**src/rtl/tile_map_write_arbiter_pkg.sv**
```systemverilog
// Shared definitions for the background tile map and its write arbiter.
// Tile codes, map geometry, arbiter state encoding and a map-bounds helper.
package tile_map_write_arbiter_pkg;

  localparam int MAP_ROWS    = 12;
  localparam int MAP_COLS    = 17;
  localparam int BLOCK_WIDTH = 32;

  localparam logic [7:0] TILE_BDR = 8'd0;
  localparam logic [7:0] TILE_SKY = 8'd1;
  localparam logic [7:0] TILE_BLK = 8'd2;
  localparam logic [7:0] TILE_GND = 8'd3;
  localparam logic [7:0] TILE_TKN = 8'd4;
  localparam logic [7:0] TILE_CLK = 8'd5;

  typedef enum logic [1:0] {
    ST_IDLE      = 2'd0,
    ST_ARB       = 2'd1,
    ST_EXHAUSTED = 2'd2
  } arb_state_e;

  function automatic logic cell_in_map(input int row, input int col);
    return (row >= 0) && (row < MAP_ROWS) && (col >= 0) && (col < MAP_COLS);
  endfunction

endpackage

```
**src/rtl/tile_map_write_arbiter_if.sv**
```systemverilog
// Write-request bundle between game-logic requesters (master) and the tile map arbiter (slave).
interface tile_map_write_arbiter_if #(
  parameter int NUM_REQ = 3
);

  logic [NUM_REQ-1:0] req;
  int                 req_row  [NUM_REQ];
  int                 req_col  [NUM_REQ];
  logic [7:0]         req_tile [NUM_REQ];
  logic [NUM_REQ-1:0] ack;
  logic               oob;
  logic               busy;

  modport master (
    output req, req_row, req_col, req_tile,
    input  ack, oob, busy
  );

  modport slave (
    input  req, req_row, req_col, req_tile,
    output ack, oob, busy
  );

endinterface

```
**src/rtl/tile_map_write_arbiter_rr_arbiter.sv**
```systemverilog
// Round-robin picker: first eligible requester at or after the pointer, as one-hot and index.
module tile_map_write_arbiter_rr_arbiter #(
  parameter int N     = 3,
  parameter int PTR_W = (N > 1) ? $clog2(N) : 1
) (
  input  logic [N-1:0]     eligible,
  input  logic [PTR_W-1:0] ptr,
  output logic [N-1:0]     grant,
  output logic [PTR_W-1:0] grant_idx,
  output logic             valid
);

  logic [PTR_W-1:0] scan_idx;

  always_comb begin
    grant     = '0;
    grant_idx = '0;
    valid     = 1'b0;
    scan_idx  = '0;
    for (int k = 0; k < N; k++) begin
      scan_idx = PTR_W'((int'(ptr) + k) % N);
      if (!valid && eligible[scan_idx]) begin
        valid           = 1'b1;
        grant[scan_idx] = 1'b1;
        grant_idx       = scan_idx;
      end
    end
  end

endmodule

```
**src/rtl/tile_map_write_arbiter.sv**
```systemverilog
// Background tile map owner; commits queued game-logic writes only during vblank,
// round-robin among requesters, at most WRITE_BUDGET commits per blanking interval.
//
// state        | meaning
// ST_IDLE      | visible scan, no grants; vblank rising clears the budget and opens ARB
// ST_ARB       | blanking, one grant per cycle to the round-robin winner
// ST_EXHAUSTED | budget spent for this blanking interval, hold until vblank falls
module tile_map_write_arbiter
  import tile_map_write_arbiter_pkg::*;
#(
  parameter int         NUM_REQ      = 3,
  parameter logic [7:0] SKY_TILE     = TILE_SKY,
  parameter logic [7:0] GND_TILE     = TILE_GND,
  parameter int         GND_ROWS     = 2,
  parameter int         WRITE_BUDGET = 16
) (
  input  logic                                     clk,
  input  logic                                     reset_n,
  input  logic                                     vblank,
  tile_map_write_arbiter_if.slave                  bus,
  output logic [MAP_ROWS-1:0][MAP_COLS-1:0][7:0]   background
);

  localparam int         PTR_W      = (NUM_REQ > 1) ? $clog2(NUM_REQ) : 1;
  localparam int         ROW_W      = $clog2(MAP_ROWS);
  localparam int         COL_W      = $clog2(MAP_COLS);
  localparam logic [7:0] BUDGET_MAX = 8'(WRITE_BUDGET);

  arb_state_e         state_q, state_d;
  logic [PTR_W-1:0]   rr_ptr_q, ptr_next, grant_idx;
  logic [NUM_REQ-1:0] eligible, grant_oh;
  logic               grant_valid, grant_en, commit;
  logic [7:0]         budget_q;
  int                 sel_row, sel_col;
  logic [7:0]         sel_tile;
  logic               sel_in_map;

  // A request acked last cycle is masked so a held req cannot commit twice.
  assign eligible = bus.req & ~bus.ack;
  assign bus.busy = |(bus.req & ~bus.ack);

  tile_map_write_arbiter_rr_arbiter #(
    .N     (NUM_REQ),
    .PTR_W (PTR_W)
  ) u_rr_arbiter (
    .eligible  (eligible),
    .ptr       (rr_ptr_q),
    .grant     (grant_oh),
    .grant_idx (grant_idx),
    .valid     (grant_valid)
  );

  always_comb begin
    sel_row    = bus.req_row[grant_idx];
    sel_col    = bus.req_col[grant_idx];
    sel_tile   = bus.req_tile[grant_idx];
    sel_in_map = cell_in_map(sel_row, sel_col);
    ptr_next   = (int'(grant_idx) >= NUM_REQ - 1) ? '0 : grant_idx + PTR_W'(1);
  end

  always_ff @(posedge clk) begin
    if (!reset_n) state_q <= ST_IDLE;
    else          state_q <= state_d;
  end

  always_comb begin
    state_d = state_q;
    unique case (state_q)
      ST_IDLE:      if (vblank) state_d = ST_ARB;
      ST_ARB: begin
        if (!vblank)                                        state_d = ST_IDLE;
        else if (commit && (budget_q + 8'd1 >= BUDGET_MAX)) state_d = ST_EXHAUSTED;
      end
      ST_EXHAUSTED: if (!vblank) state_d = ST_IDLE;
      default:      state_d = ST_IDLE;
    endcase
  end

  always_comb begin
    grant_en = (state_q == ST_ARB) && vblank && (budget_q < BUDGET_MAX);
    commit   = grant_en && grant_valid;
  end

  always_ff @(posedge clk) begin
    if (!reset_n) begin
      bus.ack  <= '0;
      bus.oob  <= 1'b0;
      rr_ptr_q <= '0;
      budget_q <= '0;
    end else begin
      bus.ack <= commit ? grant_oh : '0;
      bus.oob <= commit && !sel_in_map;
      if (commit) rr_ptr_q <= ptr_next;
      // Out-of-range requests are still charged against the budget.
      if (state_q == ST_IDLE && vblank)          budget_q <= '0;
      else if (commit && budget_q < BUDGET_MAX)  budget_q <= budget_q + 8'd1;
    end
  end

  always_ff @(posedge clk) begin
    if (!reset_n) begin
      for (int r = 0; r < MAP_ROWS; r++) begin
        for (int c = 0; c < MAP_COLS; c++) begin
          background[r][c] <= (r >= MAP_ROWS - GND_ROWS) ? GND_TILE : SKY_TILE;
        end
      end
    end else if (commit && sel_in_map) begin
      background[sel_row[ROW_W-1:0]][sel_col[COL_W-1:0]] <= sel_tile;
    end
  end

endmodule

```
**src/flat_wrapper.sv**
```systemverilog
// flat-port wrapper written by rule: the top's interface ports become plain ports
module tile_map_write_arbiter_flat import tile_map_write_arbiter_pkg::*;
#(
  parameter int         NUM_REQ      = 3,
  parameter logic [7:0] SKY_TILE     = TILE_SKY,
  parameter logic [7:0] GND_TILE     = TILE_GND,
  parameter int         GND_ROWS     = 2,
  parameter int         WRITE_BUDGET = 16
)
  (clk, reset_n, vblank, background, bus_req, bus_req_row, bus_req_col, bus_req_tile, bus_ack, bus_oob, bus_busy);
  tile_map_write_arbiter_if #(.NUM_REQ(NUM_REQ)) bus_i ();
  input  logic clk;
  input  logic reset_n;
  input  logic vblank;
  output logic [MAP_ROWS-1:0][MAP_COLS-1:0][7:0] background;
  input wire logic [$bits(bus_i.req)-1:0] bus_req;
  input wire logic [$bits(bus_i.req_row)-1:0] bus_req_row;
  input wire logic [$bits(bus_i.req_col)-1:0] bus_req_col;
  input wire logic [$bits(bus_i.req_tile)-1:0] bus_req_tile;
  output wire logic [$bits(bus_i.ack)-1:0] bus_ack;
  output wire logic [$bits(bus_i.oob)-1:0] bus_oob;
  output wire logic [$bits(bus_i.busy)-1:0] bus_busy;
  assign bus_i.req = bus_req;
  assign bus_i.req_row = {>>{bus_req_row}};
  assign bus_i.req_col = {>>{bus_req_col}};
  assign bus_i.req_tile = {>>{bus_req_tile}};
  assign bus_ack = bus_i.ack;
  assign bus_oob = bus_i.oob;
  assign bus_busy = bus_i.busy;
  tile_map_write_arbiter #(.NUM_REQ(NUM_REQ), .SKY_TILE(SKY_TILE), .GND_TILE(GND_TILE), .GND_ROWS(GND_ROWS), .WRITE_BUDGET(WRITE_BUDGET)) u_core (.clk(clk), .reset_n(reset_n), .vblank(vblank), .bus(bus_i), .background(background));
endmodule
```
**config.mk**
```make
export PLATFORM = ihp-sg13g2
export DESIGN_NAME = tile_map_write_arbiter_flat
export DESIGN_NICKNAME = d
export VERILOG_FILES = /design/src/rtl/tile_map_write_arbiter_pkg.sv /design/src/rtl/tile_map_write_arbiter_if.sv /design/src/rtl/tile_map_write_arbiter_rr_arbiter.sv /design/src/rtl/tile_map_write_arbiter.sv /design/src/flat_wrapper.sv
export SDC_FILE = /design/constraint.sdc
export NUM_CORES = 2
export LEC_CHECK = 0
export BUFFER_PORTS_ARGS = -buffer_cell sg13g2_buf_2
export CAP_MARGIN = 10
export CORE_AREA = 20 20 619 622
export DETAILED_ROUTE_END_ITERATION = 8
export DIE_AREA = 0 0 639 642
export GPL_TIMING_DRIVEN = 0
export SKIP_LAST_GASP = 1
export SYNTH_ARGS = -nofsm -noshare
export SYNTH_HDL_FRONTEND = slang
export SYNTH_HIERARCHICAL = 1
export SYNTH_SLANG_ARGS = --single-unit
```
**constraint.sdc**
```tcl
create_clock -name clk -period 7.4 [get_ports clk]
set_input_delay 1.11 -clock clk [delete_from_list [all_inputs] [get_ports clk]]
set_output_delay 1.11 -clock clk [all_outputs]
set_load 0.005 [all_outputs]
```
# Word-level counts from Yosys, hierarchy flattened
# Index checks and enable logic that the tools add are counted.
# op_classes
add_sub_neg	4
n_div	3
magnitude_cmp	18
n_eq_ne	5
mux	41
n_bitwise	6
reduce_logical	26
# op_table
operator	count
$bwmux 1632	1
$demux 136 s4	1
$mux 136	1
$bmux 32 s2	2
$mux 32	4
$ge 32x1->1 const B	2
$mod 32x3->32 const B	2
$demux 8 s5	1
$lt 32x5->1 const B	1
$lt 32x6->1 const B	1
$mod 3x3->32 const B	1
$mux 8	3
$logic_and 1x1->1	18
$bmux 8 s2	1
$mux 2	8
$lt 2x3->1 const B	3
$mux 1	9
$mux 3	3
$add 8x1->8 const B	1
$ge 8x5->1 const B	1
$lt 8x5->1 const B	1
$bmux 1 s2	3
$demux 1 s2	3
$ge 2x1->1 const B	3
other kinds (25)	29
# totals
register_bits	1648
in_bits	222
output_inout_bits	1637
wordCells	312

# Depth between registers and ports, before layout
# depth
depth_word	22
mapped_depth	20
ltp_nobuf	11

# Cells and area by module
# The synthesis kept the hierarchy.
# modules_own_cells
mod	instances	cells_per_inst	area_per_inst_um2	seq_area_each_um2
tile_map_write_arbiter	1	6157	137536.3	80733.5
tile_map_write_arbiter_rr_arbiter	1	15	130.6	0.0

# Least setup slack after synthesis
# No wires, ideal clock.
# synth_path
kind	input to register
start	input port bus_req[0]
end	register, netlist name u_core/background[1000]
setup_time_ps	118
t_arrival_ps	3023
required_ps	7282
path_slack_ps	4260
path_stages	20
path_buffers	9
path_cell_list	nor2b_1 -> inv_1 -> o21ai_1 -> a21oi_1 -> buf_1 -> buf_8 -> nor2b_1 -> buf_4 -> a22oi_1 -> buf_4 -> nand2_2 -> or2_1 -> buf_4 -> a221oi_1 -> buf_8 -> buf_16 -> buf_16 -> nand4_1 -> buf_4 -> mux2_1
# synth_between
elab_chain_cells	21
elab_cells_between_ends	48
classes_between	order compare: 9; mux: 26; bitwise: 2; reduce/logical: 11
# synth_lines
element	line	text
start, declared	flat_wrapper.sv:16	input wire logic [$bits(bus_i.req)-1:0] bus_req;
$and 3x3->3 (*)	tile_map_write_arbiter.sv:39	assign eligible = bus.req & ~bus.ack;
$bmux 1 s2	tile_map_write_arbiter_rr_arbiter.sv:22	if (!valid && eligible[scan_idx]) begin
$mux 1 (not written as such)	tile_map_write_arbiter_rr_arbiter.sv:22	
$mux 1	tile_map_write_arbiter_rr_arbiter.sv:22	
$logic_not 1->1	tile_map_write_arbiter_rr_arbiter.sv:22	
$logic_and 1x1->1	tile_map_write_arbiter_rr_arbiter.sv:22	
$mux 1	tile_map_write_arbiter_rr_arbiter.sv:22	
$logic_not 1->1	tile_map_write_arbiter_rr_arbiter.sv:22	
(+2 left out)	--	
net u_core.grant_idx[1]	tile_map_write_arbiter.sv:30	logic [PTR_W-1:0] rr_ptr_q, ptr_next, grant_idx;
(+2 left out)	--	
$mux 32 (not written as such) (2 in series)	tile_map_write_arbiter.sv:55	sel_col = bus.req_col[grant_idx];
$lt 5x6->1 (not written as such) / $ge 5x1->1 (equally long branches)	tile_map_write_arbiter.sv:108	background[sel_row[ROW_W-1:0]][sel_col[COL_W-1:0]] <= sel_tile;
$logic_and 1x1->1 (not written as such)	tile_map_write_arbiter.sv:108	
$mux 8 (not written as such)	tile_map_write_arbiter.sv:108	
$demux 8 s5	tile_map_write_arbiter.sv:108	
$mux 136 (not written as such)	tile_map_write_arbiter.sv:108	
$demux 136 s4	tile_map_write_arbiter.sv:108	
$bwmux 1632	tile_map_write_arbiter.sv:108	
# The timed path passes the listed nets; every way through them passes the cells marked *. The select of a mux whose other input is x is not followed.
# A chain may end at the register's enable or synchronous reset.

# Worst setup path in the final report
# layout_path
start	input port bus_req[1]
end	register, netlist name u_core/background[613]
# layout_between
elab_chain_cells	21
elab_cells_between_ends	48
classes_between	order compare: 9; mux: 26; bitwise: 2; reduce/logical: 11
# layout_lines
element	line	text
$and 3x3->3 (*)	tile_map_write_arbiter.sv:39	
net u_core.eligible[1]	tile_map_write_arbiter.sv:31	logic [NUM_REQ-1:0] eligible, grant_oh;
$bmux 1 s2	tile_map_write_arbiter_rr_arbiter.sv:22	
$mux 1 (not written as such)	tile_map_write_arbiter_rr_arbiter.sv:22	
$mux 1	tile_map_write_arbiter_rr_arbiter.sv:22	
$logic_not 1->1	tile_map_write_arbiter_rr_arbiter.sv:22	
$logic_and 1x1->1	tile_map_write_arbiter_rr_arbiter.sv:22	
$mux 1	tile_map_write_arbiter_rr_arbiter.sv:22	
(+3 left out)	--	
net u_core.grant_idx[0]	tile_map_write_arbiter.sv:30	
(+2 left out)	--	
$mux 32 (not written as such) (2 in series)	tile_map_write_arbiter.sv:55	
$lt 5x6->1 (not written as such) / $ge 5x1->1 (equally long branches)	tile_map_write_arbiter.sv:108	
$logic_and 1x1->1 (not written as such)	tile_map_write_arbiter.sv:108	
$mux 8 (not written as such)	tile_map_write_arbiter.sv:108	
$demux 8 s5	tile_map_write_arbiter.sv:108	
$mux 136 (not written as such)	tile_map_write_arbiter.sv:108	
$demux 136 s4	tile_map_write_arbiter.sv:108	
$bwmux 1632	tile_map_write_arbiter.sv:108	
# Marks and branches as above.

==> flow_summary.toml <==
[clocking]
cts_buffer_depth = 4
cts-root-buf = "buf_16"
hold_buffers = 0
cts_buffers = 255
cts.htree.levels = 5
clk_latency_ns = 0.50
clkSinkCount = 1648
cts_tree = "done"
cts_resized = 0
clkTransAtPathRegs_ns = 0.02
cts_setup_buffers = 0

[placed_design]
io_buffers = 1857
gp_congestion = 0.644
placed_cell_area_mm2 = 0.169
placed_cells = 10100
dp_hpwl_mm = 414

[timing]
drv_fanout = 5
min_period_ns = 6.07
finalSetupViolations = 0
fmax_mhz = 165
slew-limit-headroom_pct = 69.0
finClkSkew_ns = 0.0443
hold_viol = 0
fin_hold_ws_ns = 0.269
slew_viol_final = 0
fin_crit_sh_pct = 82.1
rsz0062_at_grt = "no"
tightest_slew_ns = 0.777
tns_ns = 0

[die]
core_mm2 = 0.357
start_util_pct = 38.5
tap_cells = 0
die_w_um = 639
core.rowCount = 158
dieArea_mm2 = 0.410
io_pins = 1859
die_h_um = 642

[worst_setup_path]
r2r_slack_ns = 1.81
r2r_end = "u_core/background[613]$_SDFFE_PN0P_"
crit_arrival_ns = 6.41
start_kind = "input port"
critPathKind = "input port to flop"
cp_max_fo = 8
cp.required_ns = 7.73
crit_path_end_kind = "flop"
r2r-start = "u_core/bus.ack[1]$_SDFF_PN0_"
reg2regPathDepth = 20

[yosys]
syn_inst = 6172
synth_compound_area_share_pct = 0.260
yosys.area_share.simple_pct = 13.8
synthXorXnorAreaFrac_pct = 0.0422
synth.mux.area_fraction_pct = 21.8
ys_types = 32
ys_seq_area_share_pct = 58.6
avgSynthCellArea_um2 = 22.3
synth_comb_area_leader = "multiplexers"
yosysWarningCount = 5
synth-seq-cells = 1648
mappedNetlistArea_mm2 = 0.138

[cells_and_area]
area_growth_syn_to_layout_pct = 31.9
nets = 10500
regArea_mm2 = 0.0807
drive_above_1_share_pct = 23.6
fillCellCount = 19600
final_util_pct = 50.8
multi_input_area_mm2 = 0.0494
fin_cells = 10300
fin_area_mm2 = 0.182

[power]
p_leak_nw = 12300
vdd_drop_max_mv = 3.81
p_per_area_mw_per_mm2 = 114

[drt]
avgRoutedWirePerCell_um = 48.3
firstDrtPassIters = 5
totalWireLength_mm = 500
ant_nets = 0
via_per_inst = 5.71
first_iter_violations = 4312
vias = 59100
drc = 0

[hold_path]
min_path_cells = 2
min_to = "u_core/budget_q[6]$_SDFFE_PP0P_"
hp-class = "flop to flop"
hold_path.startpoint = "u_core/budget_q[6]$_SDFFE_PP0P_"

[global_routing]
grt_usage_pct = 15.0
grt_pass1_wl_mm = 648
grt-ovfl-total = 0
grt_pass1_vias = 60200
grt_start_max_net_pins = 17
antenna_found_initial = 29

[run_status]
violations = "fanout limit"
outcome = "complete, but fails checks"

[flow_run]
cap_violations = 0
[cells in the final DEF, fill, tap and decap left out, drive strengths merged]
cell,n
inv,14
nand2b,246
nand4,44
nand3,130
a21oi,5
o21ai,11
tiehi,1648
xor2,2
or2,3
and4,2
and2,1403
nand2,83
dfrbpq,1648
buf,3224
or3,1
a221oi,2
and3,2
antennanp,18
nor2,86
nor3,22
a22oi,17
mux2,1656
xnor2,2
nor2b,23
nor4,55
[sequential cells by signal, indices dropped and copies added, names as in the netlist]
name	flops
u_core/state_q	2
u_core/rr_ptr_q	2
u_core/bus.ack	3
u_core/background	1632
u_core/bus.oob	1
u_core/budget_q	8
[cell families (layout without fill, tap and decap cells)]
| group | after synthesis | after routing |
|---|---|---|
| AOI/OAI and AO/OA | 35 | 35 |
| xor gates and xnor gates | 4 | 4 |
| buffers and inverters | 728 | 3238 |
| DFF | 1648 | 1648 |
| muxes | 1656 | 1656 |
| other | 1 | 1666 |
| and+or+nand+nor | 2100 | 2100 |
[routing by layer]
| layer | vias up | routed length (um) | global-route usage [%] | share of wire (%) |
|---|---|---|---|---|
| Metal1 | 28500 | - | - | - |
| Metal2 | 29000 | 248000 | 34.5 | 50 |
| Metal3 | 1624 | 234000 | 25.6 | 47 |
| Metal4 | 27 | 16700 | 0.726 | 3.3 |
| Metal5 | - | 373 | 0.0164 | 0.075 |
[per-stage QoR]
step	total power, mW	setup WS (ns)
final	20.8	1.33
after global routing	21.1	0.902
after CTS	20.7	1.20
after detailed placement	12.7	0.518
after global placement	12.6	2.12
after floorplan	12.3	4.26
[worst max-delay path, stage by stage]
cell and delay, ns:
buf_2 0.07, nor2b_1 0.30, o21ai_1 0.10, a21oi_1 0.11, buf_1 0.11, buf_8 0.13, buf_8 0.12, buf_1 0.31
buf_8 0.18, buf_1 0.51, buf_4 0.34, buf_1 0.57, mux2_1 0.24, a22oi_1 0.08, nor2b_1 0.34, buf_1 0.17
buf_1 0.13, buf_1 0.39, buf_1 0.36, buf_1 0.43, mux2_1 0.19
[how the worst max path moves through the flow]
stage               startpoint                                    to  slack, ns
floorplan           bus_req[0]  u_core/background[1000]$_SDFFE_PN1P_       4.26
global route        bus_req[1]   u_core/background[622]$_SDFFE_PN0P_       0.90
CTS                 bus_req[1]   u_core/background[622]$_SDFFE_PN0P_       1.20
detailed placement  bus_req[1]   u_core/background[614]$_SDFFE_PN0P_       0.52
global placement    bus_req[1]   u_core/background[985]$_SDFFE_PN0P_       2.12
finish              bus_req[1]   u_core/background[613]$_SDFFE_PN0P_       1.33
[where the power goes]
group | switching, mW | internal, mW | total, mW
Clock | 2.84 | 5.28 | 8.13
Sequential | 0.000864 | 11.9 | 11.9
Combinational | 0.606 | 0.144 | 0.751
Total | 3.44 | 17.3 | 20.8
[cells in the mapped netlist, drive strengths merged]
| cell type | instances | area, um^2 |
|---|---|---|
| mux2 | 1656 | 30000 |
| dfrbpq | 1648 | 80700 |
| and2 | 1403 | 12700 |
| buf | 714 | 7420 |
| nand2b | 246 | 2230 |
| nand3 | 130 | 1180 |
| nor2 | 86 | 624 |
| nand2 | 83 | 613 |
| nor4 | 55 | 599 |
| nand4 | 44 | 479 |
| nor2b | 23 | 212 |
| nor3 | 22 | 207 |
| a22oi | 17 | 184 |
| inv | 14 | 78.0 |
| o21ai | 11 | 99.8 |
| a21oi | 5 | 45.4 |
| or2 | 3 | 27.2 |
| a221oi | 2 | 29.0 |
| and3 | 2 | 25.4 |
| and4 | 2 | 29.0 |
| xnor2 | 2 | 29.0 |
| xor2 | 2 | 29.0 |
| or3 | 1 | 12.7 |
| tiehi | 1 | 7.26 |
[final cells by class]
class / instances / share of cell area (%)
Antenna cell: 18 / 0.0540
Buffer: 714 / 4.09
Clock buffer: 269 / 6.72
Inverter: 14 / 0.0430
Multi-Input combinational cell: 3795 / 27.2
Sequential cell: 1648 / 44.5
Tie cell: 1648 / 6.59
Timing Repair Buffer: 2241 / 10.8
No activity file was read; power rests on OpenSTA's default activity.
